### config.mk
export PLATFORM = asap7
export DESIGN_NAME = fetch_unit
export DESIGN_NICKNAME = d
export VERILOG_FILES = /design/src/rtl/pebble_pkg.sv /design/src/rtl/fetch_unit.sv
export SDC_FILE = /design/constraint.sdc
export NUM_CORES = 1
export LEC_CHECK = 0
export BUFFER_PORTS_ARGS = -buffer_cell BUFx2_ASAP7_75t_R
export CAP_MARGIN = 15
export CORE_ASPECT_RATIO = 0.5
export CORE_MARGIN = 2
export CORE_UTILIZATION = 59
export CORNER = TC
export CTS_CLUSTER_DIAMETER = 30
export DETAILED_ROUTE_END_ITERATION = 10
export GPL_ROUTABILITY_DRIVEN = 0
export PLACE_DENSITY = 0.9
export SLEW_MARGIN = 15
export SYNTH_ARGS = -nofsm -noshare
export SYNTH_HDL_FRONTEND = slang
export SYNTH_SLANG_ARGS = --single-unit
### constraint.sdc
# times in ps, capacitances in fF
create_clock -name clk -period 501 [get_ports clk]
set_input_delay 100.2 -clock clk [delete_from_list [all_inputs] [get_ports clk]]
set_output_delay 100.2 -clock clk [all_outputs]
set_load 1 [all_outputs]
### src/rtl/pebble_pkg.sv
// rtl/pebble_pkg.sv - shared pebble core types and default widths
//
// Purpose: the fetch state encoding, the halt opcode and the address/data
// widths used by fetch, instruction memory and decode.
package pebble_pkg;

  localparam int PEBBLE_ADDR_WIDTH = 10;
  localparam int PEBBLE_DATA_WIDTH = 9;

  // Opcode that ends the program once decode has consumed it.
  localparam logic [PEBBLE_DATA_WIDTH-1:0] PEBBLE_HALT_INSTR = 9'h1FF;

  typedef enum logic [1:0] {
    IDLE   = 2'd0,
    RUN    = 2'd1,
    DRAIN  = 2'd2,
    HALTED = 2'd3
  } fetch_state_t;

endpackage

### src/rtl/fetch_unit.sv
// rtl/fetch_unit.sv - program counter, instruction fetch register and decode handshake
//
// Purpose: owns the pc, presents it to instruction memory, captures the returned
// instruction into a fetch register and hands it to decode over valid/ready.
// Handles start, redirects (with flush) from execute, and halt with a sticky done.
//
// Ports:
//   clk, rst_n                       clock, asynchronous active-low reset
//   start                            one-cycle pulse, begin fetching from RESET_PC
//   imem_addr / imem_instr           instruction memory read address / same-cycle data
//   redirect_valid / redirect_target taken branch or jump, absolute new pc
//   if_valid / if_instr / if_pc      fetch register towards decode
//   id_ready                         decode accepts the fetch register this cycle
//   done                             halt instruction consumed by decode (sticky)
//   fetch_count                      saturating count of instructions handed to decode
module fetch_unit
  import pebble_pkg::*;
#(
  parameter int                    ADDR_WIDTH = PEBBLE_ADDR_WIDTH,
  parameter int                    DATA_WIDTH = PEBBLE_DATA_WIDTH,
  parameter logic [ADDR_WIDTH-1:0] RESET_PC   = '0,
  parameter logic [DATA_WIDTH-1:0] HALT_INSTR = PEBBLE_HALT_INSTR,
  parameter int                    CNT_WIDTH  = 16
) (
  input  logic                  clk,
  input  logic                  rst_n,
  input  logic                  start,
  output logic [ADDR_WIDTH-1:0] imem_addr,
  input  logic [DATA_WIDTH-1:0] imem_instr,
  input  logic                  redirect_valid,
  input  logic [ADDR_WIDTH-1:0] redirect_target,
  output logic                  if_valid,
  output logic [DATA_WIDTH-1:0] if_instr,
  output logic [ADDR_WIDTH-1:0] if_pc,
  input  logic                  id_ready,
  output logic                  done,
  output logic [CNT_WIDTH-1:0]  fetch_count
);

  localparam logic [CNT_WIDTH-1:0]  CNT_MAX = {CNT_WIDTH{1'b1}};
  localparam logic [ADDR_WIDTH-1:0] PC_ONE  = {{(ADDR_WIDTH-1){1'b0}}, 1'b1};
  localparam logic [CNT_WIDTH-1:0]  CNT_ONE = {{(CNT_WIDTH-1){1'b0}}, 1'b1};

  fetch_state_t          state_q, state_d;
  logic [ADDR_WIDTH-1:0] pc_q, pc_d;
  logic                  if_valid_q, if_valid_d;
  logic [DATA_WIDTH-1:0] if_instr_q, if_instr_d;
  logic [ADDR_WIDTH-1:0] if_pc_q, if_pc_d;
  logic                  done_q, done_d;
  logic [CNT_WIDTH-1:0]  cnt_q, cnt_d;

  logic fire;
  logic accept;

  assign fire   = if_valid_q && id_ready;
  assign accept = !if_valid_q || id_ready;

  always_comb begin
    state_d    = state_q;
    pc_d       = pc_q;
    if_valid_d = if_valid_q;
    if_instr_d = if_instr_q;
    if_pc_d    = if_pc_q;
    done_d     = done_q;
    // A fire in the redirect cycle still counts: decode has already sampled it.
    cnt_d      = (fire && (cnt_q != CNT_MAX)) ? cnt_q + CNT_ONE : cnt_q;

    case (state_q)
      IDLE: begin
        if (start) state_d = RUN;
      end
      RUN: begin
        if (redirect_valid) begin
          pc_d       = redirect_target;
          if_valid_d = 1'b0;
        end else if (accept) begin
          if_valid_d = 1'b1;
          if_instr_d = imem_instr;
          if_pc_d    = pc_q;
          // Park the pc on the halt so a frozen unit points at it.
          if (imem_instr == HALT_INSTR) state_d = DRAIN;
          else                          pc_d    = pc_q + PC_ONE;
        end
      end
      DRAIN: begin
        // The fetch register holds the halt; a redirect means it was wrong-path.
        if (redirect_valid) begin
          pc_d       = redirect_target;
          if_valid_d = 1'b0;
          state_d    = RUN;
        end else if (fire) begin
          if_valid_d = 1'b0;
          done_d     = 1'b1;
          state_d    = HALTED;
        end
      end
      HALTED: begin
      end
      default: state_d = IDLE;
    endcase
  end

  always_ff @(posedge clk or negedge rst_n) begin
    if (!rst_n) begin
      state_q    <= IDLE;
      pc_q       <= RESET_PC;
      if_valid_q <= 1'b0;
      if_instr_q <= '0;
      if_pc_q    <= '0;
      done_q     <= 1'b0;
      cnt_q      <= '0;
    end else begin
      state_q    <= state_d;
      pc_q       <= pc_d;
      if_valid_q <= if_valid_d;
      if_instr_q <= if_instr_d;
      if_pc_q    <= if_pc_d;
      done_q     <= done_d;
      cnt_q      <= cnt_d;
    end
  end

  assign imem_addr   = pc_q;
  assign if_valid    = if_valid_q;
  assign if_instr    = if_instr_q;
  assign if_pc       = if_pc_q;
  assign done        = done_q;
  assign fetch_count = cnt_q;

endmodule
### asap7_excerpts/config.mk
# From asap7/config.mk (excerpt)
# The design's config.mk overrides what is set with ?=.
export DONT_USE_CELLS          = *x1p*_ASAP7* *xp*_ASAP7*
export DONT_USE_CELLS          += SDF* ICG*
export IO_PLACER_H             ?= M4
export IO_PLACER_V             ?= M5
export PLACE_DENSITY ?= 0.60
export MIN_ROUTING_LAYER       ?= M2
export MIN_CLK_ROUTING_LAYER   ?= M4
export MAX_ROUTING_LAYER       ?= M7
### asap7_excerpts/tech.lef
# From asap7/lef/asap7_tech_1x_201209.lef (excerpt)
LAYER M2
  TYPE ROUTING ;
  DIRECTION HORIZONTAL ;
  WIDTH 0.018 ;
  PITCH 0.045 0.036 ;
END M2
LAYER M3
  TYPE ROUTING ;
  DIRECTION VERTICAL ;
  PITCH 0.036 ;
  WIDTH 0.018 ;
END M3
LAYER M4
  TYPE ROUTING ;
  DIRECTION HORIZONTAL ;
  PITCH 0.048 ;
  WIDTH 0.024 ;
END M4
LAYER M5
  TYPE ROUTING ;
  DIRECTION VERTICAL ;
  PITCH 0.048 ;
  WIDTH 0.024 ;
END M5
LAYER M6
  TYPE ROUTING ;
  DIRECTION HORIZONTAL ;
  PITCH 0.064 ;
  WIDTH 0.032 ;
END M6
LAYER M7
  TYPE ROUTING ;
  DIRECTION VERTICAL ;
  PITCH 0.064 ;
  WIDTH 0.032 ;
  TYPE ROUTING ;
  DIRECTION VERTICAL ;
END M7
# From asap7/lef/asap7sc7p5t_28_R_1x_220121a.lef (excerpt)
SITE asap7sc7p5t
  CLASS CORE ;
  SIZE 0.054 BY 0.270 ;
END asap7sc7p5t
### asap7_excerpts/setRC.tcl
# From asap7/setRC.tcl (excerpt)
# kohm/um and fF/um, for estimates until the routed wires are extracted.
set_layer_rc -layer M2 -resistance 4.62311E-02 -capacitance 1.84542E-01
set_layer_rc -layer M3 -resistance 3.63251E-02 -capacitance 1.53955E-01
set_layer_rc -layer M4 -resistance 2.03083E-02 -capacitance 1.89434E-01
set_layer_rc -layer M5 -resistance 1.93005E-02 -capacitance 1.71593E-01
set_layer_rc -layer M6 -resistance 1.18619E-02 -capacitance 1.76146E-01
set_layer_rc -layer M7 -resistance 1.25311E-02 -capacitance 1.47030E-01
set_wire_rc -signal -resistance 3.23151E-02 -capacitance 1.73323E-01
set_wire_rc -clock -resistance 5.13971E-02 -capacitance 1.44549E-01
### asap7_excerpts/cells.lib
/* An excerpt, not the whole library; the values are those that the flow read. It holds, for a
   selection of cell families, the type with the most instances after synthesis (run 1). It also
   covers part of the worst setup path after layout (run 1). Some of that path's arcs have their
   delay table, in full. Further tables are examples, with their first few index points only. Units
   and nominal conditions, the same in each file, are given once. Other cells, attributes and tables
   are omitted. */
/* asap7/lib/NLDM/asap7sc7p5t_AO_RVT_TT_nldm_211120.lib.gz */
library (asap7sc7p5t_AO_RVT_TT_nldm_211120) {
  delay_model : table_lookup;
  capacitive_load_unit (1,ff);
  leakage_power_unit : "1pW";
  time_unit : "1ps";
  voltage_unit : "1V";
  input_threshold_pct_fall : 50;
  input_threshold_pct_rise : 50;
  nom_temperature : 25;
  nom_voltage : 0.7;
  output_threshold_pct_fall : 50;
  output_threshold_pct_rise : 50;
  slew_lower_threshold_pct_fall : 10;
  slew_lower_threshold_pct_rise : 10;
  slew_upper_threshold_pct_fall : 90;
  slew_upper_threshold_pct_rise : 90;
  operating_conditions (PVT_0P7V_25C) {
    process : 1;
    temperature : 25;
    voltage : 0.7;
  }
  cell (AO21x1_ASAP7_75t_R) {
    area : 0.08748;
    leakage_power () {
      value : 121.333;
    }
    pin (Y) {
      direction : output;
      function : "(A1 * A2) + (B)";
    }
    pin (A1) {
      direction : input;
      capacitance : 0.556025;
    }
    pin (A2) {
      direction : input;
      capacitance : 0.57002;
    }
    pin (B) {
      direction : input;
      capacitance : 0.570737;
    }
  }
}
/* asap7/lib/NLDM/asap7sc7p5t_INVBUF_RVT_TT_nldm_220122.lib.gz */
library (asap7sc7p5t_INVBUF_RVT_TT_nldm_211120) {
  power_lut_template (power_template_7x7_x1) {
    variable_1 : input_transition_time;
    variable_2 : total_output_net_capacitance;
  }
  cell (INVx1_ASAP7_75t_R) {
    area : 0.04374;
    leakage_power () {
      value : 51.1588;
    }
    pin (Y) {
      direction : output;
      function : "!A";
      internal_power () {
        related_pin : "A";
        rise_power (power_template_7x7_x1) {
          index_1 ("5, 10, 20");
          index_2 ("0.72, 1.44, 2.88");
          values ( \
            "0.121576, 0.124757, 0.126906", \
            "0.116237, 0.119238, 0.120157", \
            "0.114365, 0.116262, 0.120033" \
          );
        }
      }
    }
    pin (A) {
      direction : input;
      capacitance : 0.619928;
    }
  }
}
/* asap7/lib/NLDM/asap7sc7p5t_SEQ_RVT_TT_nldm_220123.lib */
library (asap7sc7p5t_SEQ_RVT_TT_nldm_220123) {
  lu_table_template (delay_template_7x7) {
    variable_1 : input_net_transition;
    variable_2 : total_output_net_capacitance;
  }
  power_lut_template (passive_power_template_7x1) {
    variable_1 : input_transition_time;
  }
  cell (DFFASRHQNx1_ASAP7_75t_R) {
    area : 0.37908;
    leakage_power () {
      value : 288.555;
    }
    pin (QN) {
      direction : output;
      function : "IQN";
      timing () {
        related_pin : "CLK";
        timing_sense : non_unate;
        timing_type : rising_edge;
        cell_fall (delay_template_7x7) {
          index_1 ("5, 10, 20, 40, 80, 160, 320");
          index_2 ("0.72, 1.44, 2.88, 5.76, 11.52, 23.04, 46.08");
          values ( \
            "52.3163, 58.133, 67.2161, 80.6453, 102.26, 141.037, 216.121", \
            "54.0278, 59.8579, 68.9454, 82.3745, 103.994, 142.767, 217.848", \
            "57.3852, 63.2169, 72.3062, 85.7377, 107.359, 146.133, 221.215", \
            "63.0432, 68.8819, 77.9739, 91.4094, 113.046, 151.79, 226.828", \
            "71.2421, 77.1001, 86.1947, 99.6339, 121.274, 160.028, 235.072", \
            "82.509, 88.3227, 97.4044, 110.844, 132.466, 171.227, 246.26", \
            "97.6352, 103.419, 112.47, 125.896, 147.549, 186.348, 261.403" \
          );
        }
      }
    }
    pin (CLK) {
      direction : input;
      capacitance : 0.462899;
      internal_power () {
        when : "(!D * !RESETN * !SETN * !QN)";
        rise_power (passive_power_template_7x1) {
          index_1 ("5, 10");
          values ( \
            "0.267014, 0.264108" \
          );
        }
      }
    }
    pin (D) {
      direction : input;
      capacitance : 0.561679;
    }
    pin (RESETN) {
      direction : input;
      capacitance : 0.73979;
    }
    pin (SETN) {
      direction : input;
      capacitance : 1.07945;
    }
    ff (IQN,IQNN) {
      clear : "!SETN";
      clocked_on : "CLK";
      next_state : "!D";
      preset : "!RESETN";
    }
  }
}
/* asap7/lib/NLDM/asap7sc7p5t_SIMPLE_RVT_TT_nldm_211120.lib.gz */
library (asap7sc7p5t_SIMPLE_RVT_TT_nldm_211120) {
  lu_table_template (delay_template_7x7_x1) {
    variable_1 : input_net_transition;
    variable_2 : total_output_net_capacitance;
  }
  cell (AND2x2_ASAP7_75t_R) {
    area : 0.08748;
    pin (Y) {
      direction : output;
      function : "(A * B)";
      timing () {
        related_pin : "B";
        timing_sense : positive_unate;
        timing_type : combinational;
        cell_rise (delay_template_7x7_x1) {
          index_1 ("5, 10, 20, 40, 80, 160, 320");
          index_2 ("1.44, 2.88, 5.76, 11.52, 23.04, 46.08, 92.16");
          values ( \
            "19.3874, 22.9997, 29.2926, 41.028, 63.9819, 109.645, 200.823", \
            "21.042, 24.6474, 30.9179, 42.684, 65.5665, 111.298, 202.421", \
            "24.0901, 27.6689, 33.958, 45.7099, 68.6626, 114.338, 205.529", \
            "29.1856, 32.8519, 39.2134, 50.9233, 73.883, 119.549, 210.757", \
            "35.9253, 39.6315, 46.0417, 57.8838, 80.9535, 126.654, 217.862", \
            "44.7857, 48.6958, 55.1477, 66.9493, 90.0904, 136.087, 227.247", \
            "55.5272, 59.9823, 66.7524, 78.5316, 101.355, 147.208, 238.648" \
          );
        }
      }
    }
    pin (A) {
      direction : input;
      capacitance : 0.483326;
    }
    pin (B) {
      direction : input;
      capacitance : 0.526322;
    }
  }
  cell (NOR2x1_ASAP7_75t_R) {
    area : 0.08748;
    pin (Y) {
      direction : output;
      function : "(!A * !B)";
      timing () {
        related_pin : "A";
        timing_sense : negative_unate;
        timing_type : combinational;
        cell_rise (delay_template_7x7_x1) {
          index_1 ("5, 10, 20, 40, 80, 160, 320");
          index_2 ("0.72, 1.44, 2.88, 5.76, 11.52, 23.04, 46.08");
          values ( \
            "9.49606, 12.3667, 18.0219, 29.2492, 51.6506, 96.4158, 185.878", \
            "11.0345, 13.9278, 19.6124, 30.8605, 53.2708, 98.0424, 187.542", \
            "13.4771, 16.6966, 22.4117, 33.688, 56.1423, 100.93, 190.424", \
            "16.7342, 20.6124, 27.3509, 39.1046, 61.6119, 106.296, 196.011", \
            "20.8504, 25.9927, 34.468, 48.3573, 72.3288, 116.989, 206.751", \
            "25.2769, 32.434, 43.7216, 61.7229, 90.5384, 138.6, 228.136", \
            "29.8446, 39.6717, 55.2448, 79.5158, 115.908, 174.668, 271.132" \
          );
        }
      }
    }
    pin (A) {
      direction : input;
      capacitance : 1.00136;
    }
    pin (B) {
      direction : input;
      capacitance : 1.01718;
    }
  }
}
# [Yosys cells after proc, flatten, opt, wreduce, memory -nomap -nowiden]
# Cells that the tools add are included.
# W data, S select, Z words.
[word_totals] inputBits=24 output_inout_bits=47 ff_bits=49
[op_classes] eq_ne=12 reduce_logical=12 mux=17 add_sub_neg=2 bitwise=1
[ops] op="$mux W10" count=4
[ops] op="$pmux W10 S2" count=1
[ops] op="$add A16 B1 Y16 const B" count=1
[ops] op="$ne A16 B16 Y1 const B" count=1
[ops] op="$mux W2" count=6
[ops] op="$add A10 B1 Y10 const B" count=1
[ops] op="$ne A2 B2 Y1 const B" count=5
[ops] op="$eq A9 B9 Y1 const B" count=1
[ops] op="$ne A3 B3 Y1 const B" count=3
[ops] op="$reduce_and A3 Y1" count=3
[ops] op="$pmux W2 S3" count=1
[ops] op="$reduce_and A6 Y1" count=1
[ops] op="$mux W1" count=4
[ops] op="$reduce_and A4 Y1" count=1
[ops] op="$reduce_bool A3 Y1" count=1
[ops] op="$eq A2 B1 Y1 const B" count=1
[ops] op="$eq A2 B2 Y1 const B" count=1
[ops] op="$logic_and A1 B1 Y1" count=2
[ops] op="$logic_not A2 Y1" count=1
[ops] op="$pmux W1 S2" count=1
[ops] op="$reduce_bool A2 Y1" count=1
[ops] op="$logic_not A1 Y1" count=1
[ops] op="$logic_or A1 B1 Y1" count=1
[ops] op="$not A1 Y1" count=1

# [Longest topological paths before layout]
# Gate-level depths: netlist (run 1).
[depth] ltp_word=5 ltp_mapped=7

# [Worst setup path after synthesis (run 1)]
# No wires, ideal clock.
[synth_timing] path_kind="input-to-reg" startpoint="input port redirect_valid" endpoint="register pc_q[1], in the netlist imem_addr[1]" required_time_ps=479.9 slack_ps=184.5 setup_time_ps=21.1 t_arrival_ps=295.4 path_buffers=2 stages=7 path_cell_list="BUFx2 -> NOR2x1 -> AND5x1 -> AO22x1 -> BUFx3 -> AO21x1 -> AO22x1"
[synth_between] elab_chain_len=2 elab_cells_between_ends=6 cone_classes="eq/ne (3); mux (2); reduce/logical (1)"
[synth_rtl] element="from (decl)" line_no="fetch_unit.sv:30" source="input logic redirect_valid,"
[synth_rtl] element="$ne A3 B3 Y1 (no source line), or another cell as far along"
[synth_rtl] element="$reduce_and A4 Y1 (no source line) or $pmux W10 S2 (tied branches)"
[synth_rtl] element="to (signal assigned)" line_no="fetch_unit.sv:114" source="pc_q <= pc_d;"
[synth_rtl] element="to (decl)" line_no="fetch_unit.sv:45" source="logic [ADDR_WIDTH-1:0] pc_q, pc_d;"
# Several ways; a longest one is shown, not always the timed one.
# A chain may end at the register's enable or synchronous reset.

# [Worst setup path after layout (run 1)]
[layout_timing] startpoint="register state_q[0]" endpoint="register if_instr_q[6], in the netlist if_instr[6]"
[layout_between] elab_chain_len=2
[layout_rtl] element="from (decl)" line_no="fetch_unit.sv:44" source="fetch_state_t state_q, state_d;"
[layout_rtl] element="from (signal assigned)" line_no="fetch_unit.sv:113" source="state_q <= state_d;"
[layout_rtl] element="$eq A2 B1 Y1" line_no="fetch_unit.sv:68" source="case (state_q)"
[layout_rtl] element="$reduce_and A3 Y1 (no source line)"
[layout_rtl] element="to (signal assigned)" line_no="fetch_unit.sv:116" source="if_instr_q <= if_instr_d;"
[layout_rtl] element="to (decl)" line_no="fetch_unit.sv:47" source="logic [DATA_WIDTH-1:0] if_instr_q, if_instr_d;"
# No other way between the ends.

# [Cells and area after synthesis (run 1), for the excerpt's cell types]
[synth_cells_by_type] cell_type="INVx1" count=54 total_area_um2=2.362
[synth_cells_by_type] cell_type="DFFASRHQNx1" count=49 total_area_um2=18.575
[synth_cells_by_type] cell_type="AO21x1" count=23 total_area_um2=2.012
[synth_cells_by_type] cell_type="AND2x2" count=12 total_area_um2=1.050
[synth_cells_by_type] cell_type="NOR2x1" count=6 total_area_um2=0.525
[synth_cells_by_type] cell_type="types not in the excerpt (24)" count=120 total_area_um2=12.976
[synth_cells_by_type] cell_type="total" count=264 total_area_um2=37.500

# [Slew, load and delay along the final worst setup path (run 1)]
# Extracted parasitics: loads include the wires, and delays are computed at the effective capacitance, not at the whole load.
[layout_launch] path_kind="reg-to-reg" launch_clk_at_ps=55.9
[layout_path_arcs] cell_type="DFFASRHQNx1" pins="CLK -> QN" edges="rise -> fall" input_wire_delay_ps=0.0 in_slew_ps=24.7 load_cap_fF=6.00 arc_delay_ps=87.6
[layout_path_arcs] cell_type="NOR2x1" pins="A -> Y" edges="fall -> rise" input_wire_delay_ps=0.9 in_slew_ps=59.8 load_cap_fF=3.29 arc_delay_ps=32.6
[layout_path_arcs] cell_type="AND3x1" pins="B -> Y" edges="rise -> rise" input_wire_delay_ps=0.2 in_slew_ps=40.0 load_cap_fF=23.83 arc_delay_ps=116.4
[layout_path_arcs] cell_type="AND2x2" pins="B -> Y" edges="rise -> rise" input_wire_delay_ps=9.7 in_slew_ps=232.2 load_cap_fF=0.71 arc_delay_ps=47.5
[layout_path_arcs] cell_type="AO21x1" pins="B -> Y" edges="rise -> rise" input_wire_delay_ps=0.1 in_slew_ps=15.3 load_cap_fF=0.70 arc_delay_ps=17.0
[layout_path_end] t_arrival_ps=368.0 required_time_ps=541.5 slack_ps=173.5

==> run metrics, run 1 <==
VDD IR max 7700 uV; Final #Nets 404; setup bufs post-CTS 0; dpl hpwl 633 um; fin. max-slew vios 0; CP Launch Type flop; CTS tree done; Clk Latency, worst-skew pair 57 ps; CTS resizes 0; number of diodes 0; CORE AREA 60.4 um^2; final setup fails 0; DRT Wirelength 798 um; Die Width 15.3 um; fmax 3050 MHz; CP delay by family, top simple AND/OR/NAND/NOR gates; Post-synth top flop DFFASRHQNx1; PortBufs 70; Filler Cells Inserted 314; Least-Margin Pin Slew 234 ps; asr flop ratio synth 1.00; worst-path maximum fanout 29; Endpoint, Worst Hold done$_DFFE_PN0P_; io pins 71; Buf/Inv on CP 0; Post-synth top cells 54 x INVx1, 49 x DFFASRHQNx1, 23 x AO21x1, 22 x OA21x2, 15 x OR3x1; Final Hold Viols 0; Pleak 0.0292 uW; worst reg2reg path startpoint state_q[0]$_DFFE_PN0P_; Clock Sinks 49; cts hold-fix bufs 0; Area contributors post-synth DFFASRHQNx1 50%, INVx1 6.3%, OA21x2 6.0%, AO21x1 5.4%, XNOR2x2 3.8%; post-synth top area share 0.495; arrival time worst endpoint between 300 and 400 ps; sequential fraction of the synthesis area 0.495; H-tree level count 2; Core Rows 20; Worst path max stage delay 116 ps; CP endpoint kind flop; Syn Std Cell Area 37.5 um^2; Avg Inst Size Synth 0.142 um^2; first-pass iteration count of the detailed router 4; r2r worst-path depth 4; share of post-route cells with drive strength above 1 0.334; routed vias/inst 6.64; kind of critical path flop to flop; vias 2,790; Min-Delay Path Depth 1; Distinct cells, synth 29; DR WL/cell 1.90 um; TritonCTS Buffers 5; Layout area overhead 22.5%; Tot Pwr about 550 uW; PD cells 12,000 nW/um^2; most common cell in the netlist INVx1; clock skew 3.17 ps; HP Start done$_DFFE_PN0P_; worst hold path type flop to flop; min cycle time layout about 330 ps; CTS max path bufs 2; die area 147 um^2; Die H 9.64 um; Critical-path top delay cell AND3x1; dominant cell type by area after synthesis DFFASRHQNx1; Residual DRC 0; global-route wire length before repair between 1 and 1.5 mm; Slew headroom 0.269; CTS root buffer BUFx4; Initial Util 0.621; antenna-violating nets left 0; status finished, final reports clean; vias in the first global route ~2,700; FF/Latch Area 18.6 um^2; final period utilization 0.654; CTS clock-pin slew for the worst setup and hold paths 25 ps; Warnings, synthesis 1; largest net degree at the start of global routing 50; reg-to-reg critical path endpoint if_instr[6]$_DFFE_PN0P_; cell count after synthesis 264; Setup TNS Final 0 ps; hold slack roughly 56 ps; RSZ-0062 raised after global routing no; Worst R2R Setup Slack 173 ps; critical-path cell list NOR2x1 -> AND3x1 -> AND2x2 -> AO21x1; footprint of the multi-input gates 15.8 um^2; Initial DRC Count 51; number of max-cap violations 0; gr usage total 0.0659; Data required, critical path approximately 540 ps; Final Util 0.761; Synth Register Bits 49; grt total ovfl 0
[cell usage in the layout, fill, tap and decap left out, types with 5 or more instances in the layout]
cell type	netlist	final
NAND2x1	12	12
NOR2x1	6	6
AND2x2	12	12
BUFx2	8	71
OR3x1	15	15
INVx1	54	54
AO22x1	8	8
XNOR2x2	9	9
TIEHIx1	1	49
OR4x1	6	6
DFFASRHQNx1	49	49
OA21x2	22	22
OAI21x1	6	6
AO21x1	23	23
BUFx4	0	5
[stage by stage]
stage,cells,setup slack (ps),area [um^2]
after detailed placement,413,141,45.2
final,420,173,46.0
after CTS,420,172,46.0
after floorplan,312,184,39.6
after global routing,420,166,46.0
after global placement,413,148,45.2
[metal layers]
layer	GRT usage	wire (um)	vias up
M4	0.0229	80	48
M1	-	-	1050
M2	0.137	272	1494
M6	0	0	0
M5	0.0301	61	0
M7	0	0	-
M3	0.133	384	198
[state kept, by name (all words and copies together) (netlist names)]
signal / count
if_pc: 10
imem_addr: 10
if_valid: 1
state_q: 2
if_instr: 9
done: 1
fetch_count: 16
[where the power goes]
part,internal (uW),switching (uW)
sequential,188,48.5
combinational,133,123
clock,26.8,34.4
[how the worst max path moves through the flow]
| stage | startpoint | to | cells after the start |
|---|---|---|---|
| after detailed placement | redirect_valid | if_instr[5]$_DFFE_PN0P_ | 5 |
| after global routing | state_q[0]$_DFFE_PN0P_ | if_instr[6]$_DFFE_PN0P_ | 4 |
| after global placement | redirect_valid | if_instr[6]$_DFFE_PN0P_ | 5 |
| after floorplan | redirect_valid | imem_addr[1]$_DFFE_PN0P_ | 7 |
| final | state_q[0]$_DFFE_PN0P_ | if_instr[6]$_DFFE_PN0P_ | 4 |
| after CTS | state_q[0]$_DFFE_PN0P_ | if_instr[5]$_DFFE_PN0P_ | 4 |
[final cells by class]
class | count | share of cell area
repair buffers | 70 | 0.111
tie cells | 49 | 0.0466
flip-flops and latches | 49 | 0.404
well taps | 40 | 0.0254
clock buffers | 7 | 0.0165
multi-input cells | 151 | 0.345
inverters | 54 | 0.0514
[kinds of logic (layout without fill, tap and decap cells)]
kind of cell / after synthesis / after routing / synth area share
XOR/XNOR: 10 / 10 / 0.0432
AND/OR/NAND/NOR: 71 / 71 / 0.181
buffers and inverters: 63 / 131 / 0.0809
flip-flops: 49 / 49 / 0.495
AO/OA/AOI/OAI: 70 / 70 / 0.198
other: 1 / 49 / 0.00117
(Power assumes the default switching activity.)
==> inputs of run 2 (changes only) <==
Settings changed: ABC_AREA from default to 1, CORE_UTILIZATION 59 to 56, PLACE_DENSITY 0.9 to 0.85.
Clock period 501 ps to 323 ps, I/O delays scaled along.
==> run 2 against run 1 <==
Net effect: global-route usage fell by 0.49 points; die area rose by 16%; worst hold slack got worse by 32 ps.
==> run metrics, run 2 <==
asr flop ratio synth 1.00; antenna-violating nets left 0; Layout area overhead 20.6%; fmax 3470 MHz; r2r worst-path depth 7; sequential fraction of the synthesis area 0.420; CTS clock-pin slew for the worst setup and hold paths 28 ps; Worst R2R Setup Slack 34 ps; Initial DRC Count 57; vias in the first global route 2,906; CTS tree done; Final Util 0.720; M3 WL post-DR 432 um; worst reg2reg path startpoint fetch_count[1]$_DFFE_PN0P_; Area contributors post-synth DFFASRHQNx1 42%, NOR2x1 10%, OAI21x1 7.4%, NAND2x1 6.9%, AO21x1 6.1%; CTS resizes 0; most common cell in the netlist INVx1; RSZ-0062 raised after global routing no; DR WL/cell 1.69 um; max FFs per register 16; Final Hold Viols 0; Initial Util 0.597; commonest non-fill, non-tap cell in the layout BUFx2; commonest cells after routing, fill and taps aside 70 x BUFx2, 58 x INVx1, 53 x NOR2x1; final period utilization 0.893; die area around 170 um^2; gr usage total 0.0611; share of post-route cells with drive strength above 1 0.277; largest family of logic cells by synthesized area simple AND/OR/NAND/NOR gates; Least-Margin Pin Slew 220 ps; final setup fails 0; Clk Latency, worst-skew pair 59 ps; dominant cell type by area after synthesis DFFASRHQNx1; DRT M2 WL 295 um; worst hold path type input pin to flop; arrival time worst endpoint 330 ps; number of diodes 0; cts hold-fix bufs 0; crit path launch fetch_count[1]$_DFFE_PN0P_; number of max-cap violations 0; Data required, critical path 364 ps; clock skew approximately 4 ps; Adder-Cell Fraction of Synth Area 0; xor/xnor share of the synthesized area 0.0435; H-tree level count 2; grt total ovfl 0; Distinct cells, synth 28; setup bufs post-CTS 0; Die Width 16.6 um; CP Launch Type flop; kind of critical path flop to flop; routed wl M4 78 um; CORE AREA about 74 um^2; Avg Inst Size Synth 0.132 um^2; worst-path maximum fanout 13; first-pass iteration count of the detailed router 4; cell count after synthesis about 340; Post-synth top cells 58 x INVx1, 53 x NOR2x1, 49 x DFFASRHQNx1, 35 x NAND2x1, 31 x AO21x1; Warnings, synthesis 1; PD cells ~18,000 nW/um^2; CTS max path bufs 2; Residual DRC 0; VDD IR max 6630 uV; Core Rows 22; dpl hpwl 705 um; Compound-Gate Fraction of Synth Area 0.181; Setup TNS Final 0 ps; CP endpoint kind flop; TritonCTS Buffers 5; CTS root buffer BUFx4; Post-synth top flop DFFASRHQNx1; Synth Register Bits slightly below 50; Pleak 0.0362 uW; status finished, final reports clean; io pins 71; Filler Cells Inserted 433; crit path capture fetch_count[13]$_DFFE_PN0P_; routed vias/inst 6.17; simple-gate share of the synthesized area 0.270; min cycle time layout 289 ps; largest net degree at the start of global routing 50; vias 3,105; post-synth top area share 0.420; Slew headroom 0.313; global-route wire length before repair 1.38 mm; Clock Sinks between 40 and 50; DRT Wirelength 850 um; reg-to-reg critical path endpoint fetch_count[13]$_DFFE_PN0P_; PortBufs 70; fin. max-slew vios 0; Final #Nets 482; Syn Std Cell Area approximately 44 um^2; Die H 10.3 um
run 2: area by class of cell:
cell class                 count  area (um^2)  area share
inverter                      63         2.86      0.0536
timing repair buffer          76         5.74       0.108
clock inverter                 2        0.146     0.00273
multi-input combinational    214         21.9       0.410
tap                           44         1.28      0.0241
tie                           49         2.14      0.0402
sequential                    49         18.6       0.348
clock buffer                   6        0.714      0.0134
run 2: cells by family after synthesis:
kind of cell	Yosys count
AND/OR/NAND/NOR	125
AO/OA/AOI/OAI	77
buffers and inverters	71
flip-flops	49
XOR/XNOR	12
other	1
run 2: how the worst min path moves through the flow:
| stage | start | slack [ps] | depth (start not counted) | end |
|---|---|---|---|---|
| 6_report | redirect_target[4] | 24 | 3 | imem_addr[4]$_DFFE_PN0P_ |
| 5_1_grt | imem_instr[8] | 22 | 2 | if_instr[8]$_DFFE_PN0P_ |
| 4_1_cts | imem_instr[3] | 24 | 2 | if_instr[3]$_DFFE_PN0P_ |
| 3_5_place_dp | fetch_count[15]$_DFFE_PN0P_ | 61 | 1 | fetch_count[15]$_DFFE_PN0P_ |
| 3_3_place_gp | fetch_count[15]$_DFFE_PN0P_ | 60 | 1 | fetch_count[15]$_DFFE_PN0P_ |
| 2_1_floorplan | rst_n | 43 | 0 | done$_DFFE_PN0P_ |
run 2: metal layers:
metal | track usage | vias up | share of wire
M7 | 0 | - | 0
M6 | 0 | 0 | 0
M5 | 0.0227 | 0 | 0.051
M4 | 0.0237 | 55 | 0.092
M3 | 0.128 | 195 | 0.51
M2 | 0.122 | 1628 | 0.35
M1 | - | 1227 | -
run 2: stage by stage:
stage / worst slack, ps / cell area, um^2 / std cells / hold WS (ps) / power [uW]
2_1_floorplan: 40.4 / 46.3 / 383 / 43.4 / 726
3_3_place_gp: 38.6 / 52.5 / 495 / 60.1 / 843
3_5_place_dp: 34.3 / 52.5 / 495 / 60.6 / 851
4_1_cts: 35.7 / 53.3 / 503 / 23.7 / 950
5_1_grt: 22.2 / 53.3 / 503 / 22.2 / 982
6_report: 34.5 / 53.3 / 503 / 24.2 / 941
run 2: critical path, stage by stage (launching register included):
cell and delay (ps):
DFFASRHQNx1 84, NOR2x2 26, NAND2x2 29, NOR2x2 25
AOI21x1 37, BUFx6f 37, NOR2x1 16, AOI21x1 14
run 2: power by group:
| group | switching, uW | internal [uW] |
|---|---|---|
| logic | 273 | 225 |
| clock network | 58.7 | 43.7 |
| registers | 68.7 | 272 |
| total | 400 | 541 |
==> inputs of run 3 (changes only) <==
Settings changed: CORE_MARGIN 2 to default.
==> run 3 against run 2 <==
Net effect: via count decreased by 0.74%; combinational power decreased by 1%; critical path type unchanged; clock skew decreased by 1.0 ps; highest routed layer unchanged; largest power group unchanged; flip-flop and latch count unchanged; final cell count increased by 0.20%; utilization decreased by 0.31 points; routed wire length decreased by 10%; largest cell class unchanged; sequential share of layout area unchanged.
==> run metrics, run 3 (synthesis results as in run 2) <==
status finished, final reports clean; Clock Power Share 0.106; DR WL/cell 1.51 um; routed wl M4 roughly 86 um; Clock Sinks 49; Setup TNS Final 0 ps; setup bufs post-CTS 0; Tot Pwr slightly above 900 uW; CTS tree done; largest net degree at the start of global routing 29; vias in the first global route about 3,000; M3 WL post-DR 358 um; Worst R2R Setup Slack 30 ps; routed vias/inst roughly 6; CTS clock-pin slew for the worst setup and hold paths 28 ps; cts hold-fix bufs 0; PD cells 17,500 nW/um^2; Seq pwr share 0.368; DRT M2 WL 275 um; Residual DRC 0; number of diodes 0; worst-path maximum fanout 6; TritonCTS Buffers 5; PortBufs 70; Least-Margin Pin Slew 130 ps; kind of critical path flop to flop; Most common cell on crit path NOR2x1; worst reg2reg path startpoint fetch_count[1]$_DFFE_PN0P_; Layout area overhead 20.6%; Final #Nets 483; Pleak 0.0360 uW; Slew headroom 0.595; first-pass iteration count of the detailed router 3; Pint 538 uW; arrival time worst endpoint around 330 ps; Clk Latency, worst-skew pair 58 ps; Core Rows 22; top sig layer M5; CTS max path bufs 2; final period utilization 0.907; commonest cells after routing, fill and taps aside 71 x BUFx2, 58 x INVx1, 53 x NOR2x1; number of max-cap violations 0; global-route wire length before repair 1.31 mm; crit path launch fetch_count[1]$_DFFE_PN0P_; critical-path cell list NOR2x2 -> NAND2x2 -> NOR2x1 -> AND3x1 -> NOR2x1 -> XOR2x2; CP endpoint kind flop; Initial DRC Count 86; CP Launch Type flop; final setup fails 0; CP delay by family, top simple AND/OR/NAND/NOR gates; max FFs per register 16; NetSw a little under 400 uW; share of post-route cells with drive strength above 1 0.278; DRT Wirelength 763 um; Die H between 8 and 9 um; r2r worst-path depth 6; reg-to-reg critical path endpoint fetch_count[6]$_DFFE_PN0P_; commonest non-fill, non-tap cell in the layout BUFx2; Combinational Power Share 0.526; Filler Cells Inserted 444; Die Width approximately 15 um; min cycle time layout 293 ps; die area 121 um^2; fin. max-slew vios 0; Final Hold Viols 0; H-tree level count 2; clock skew between 2 and 3 ps; switching share of total power 0.422; VDD IR max 6740 uV; vias between 3,000 and 4,000; Initial Util 0.594; RSZ-0062 raised after global routing no; CTS resizes 0; CORE AREA between 70 and 80 um^2; gr usage total 0.0833; io pins 71; fmax 3410 MHz; worst hold path type input pin to asynchronous set/reset pin; antenna-violating nets left 0; Data required, critical path between 300 and 400 ps; Critical-path top delay cell DFFASRHQNx1; Buf/Inv on CP 0; grt total ovfl 0; dpl hpwl 617 um; Worst path max stage delay 84 ps; CTS root buffer BUFx4
## run 3: cell types whose count changed in the layout (fill, tap and decap cells not counted), sizes merged
cell,before,now
BUF,82,84
INV,65,64
## run 3: per-stage QoR
step	cell area, um^2	worst slack [ps]	hold slack (ps)	util	std cells
after CTS	53.3	29.2	19.9	0.716	504
after floorplan	46.3	40.4	43.4	-	383
after global routing	53.3	14.6	19.7	0.716	504
after detailed placement	52.5	29.6	60.8	0.705	496
after global placement	52.5	34.1	58.8	0.705	496
final	53.3	30.0	16.4	0.716	504
## run 3: routing by layer
| metal | up-vias | global-route usage |
|---|---|---|
| M7 | - | 0 |
| M6 | 0 | 0 |
| M5 | 0 | 0.0306 |
| M4 | 52 | 0.0325 |
| M3 | 213 | 0.161 |
| M2 | 1588 | 0.186 |
| M1 | 1229 | - |
## run 3: worst max path at each step
stage | endpoint | slack [ps] | cells after the start
after floorplan | fetch_count[10]$_DFFE_PN0P_ | 40 | 7
after global placement | imem_addr[7]$_DFFE_PN0P_ | 34 | 7
after detailed placement | imem_addr[7]$_DFFE_PN0P_ | 30 | 7
after CTS | imem_addr[7]$_DFFE_PN0P_ | 29 | 7
after global routing | imem_addr[7]$_DFFE_PN0P_ | 15 | 7
final | fetch_count[6]$_DFFE_PN0P_ | 30 | 6
## run 3: power by group through the flow
stage / Combinational (uW) / Clock (uW) / Sequential, uW
3_3_place_gp: 487 / 0 / 346
6_report: 490 / 98.9 / 343
2_1_floorplan: 388 / 0 / 338
4_1_cts: 495 / 100 / 343
3_5_place_dp: 494 / 0 / 348
5_1_grt: 519 / 106 / 349
## run 3: final cells by class
cell class / instances / area [um^2] / area share
Sequential cell: 49 / 18.6 / 0.348
Timing Repair Buffer: 77 / 5.77 / 0.108
Tap cell: 44 / 1.28 / 0.0241
Clock inverter: 1 / 0.0729 / 0.00137
Tie cell: 49 / 2.14 / 0.0402
Multi-Input combinational cell: 214 / 21.9 / 0.410
Inverter: 63 / 2.86 / 0.0536
Clock buffer: 7 / 0.758 / 0.0142
## run 3: worst register-to-register path, stage delays in order (launching register included)
cell and delay (ps):
DFFASRHQNx1 84, NOR2x2 26, NAND2x2 21, NOR2x1 31, AND3x1 50, NOR2x1 27, XOR2x2 38
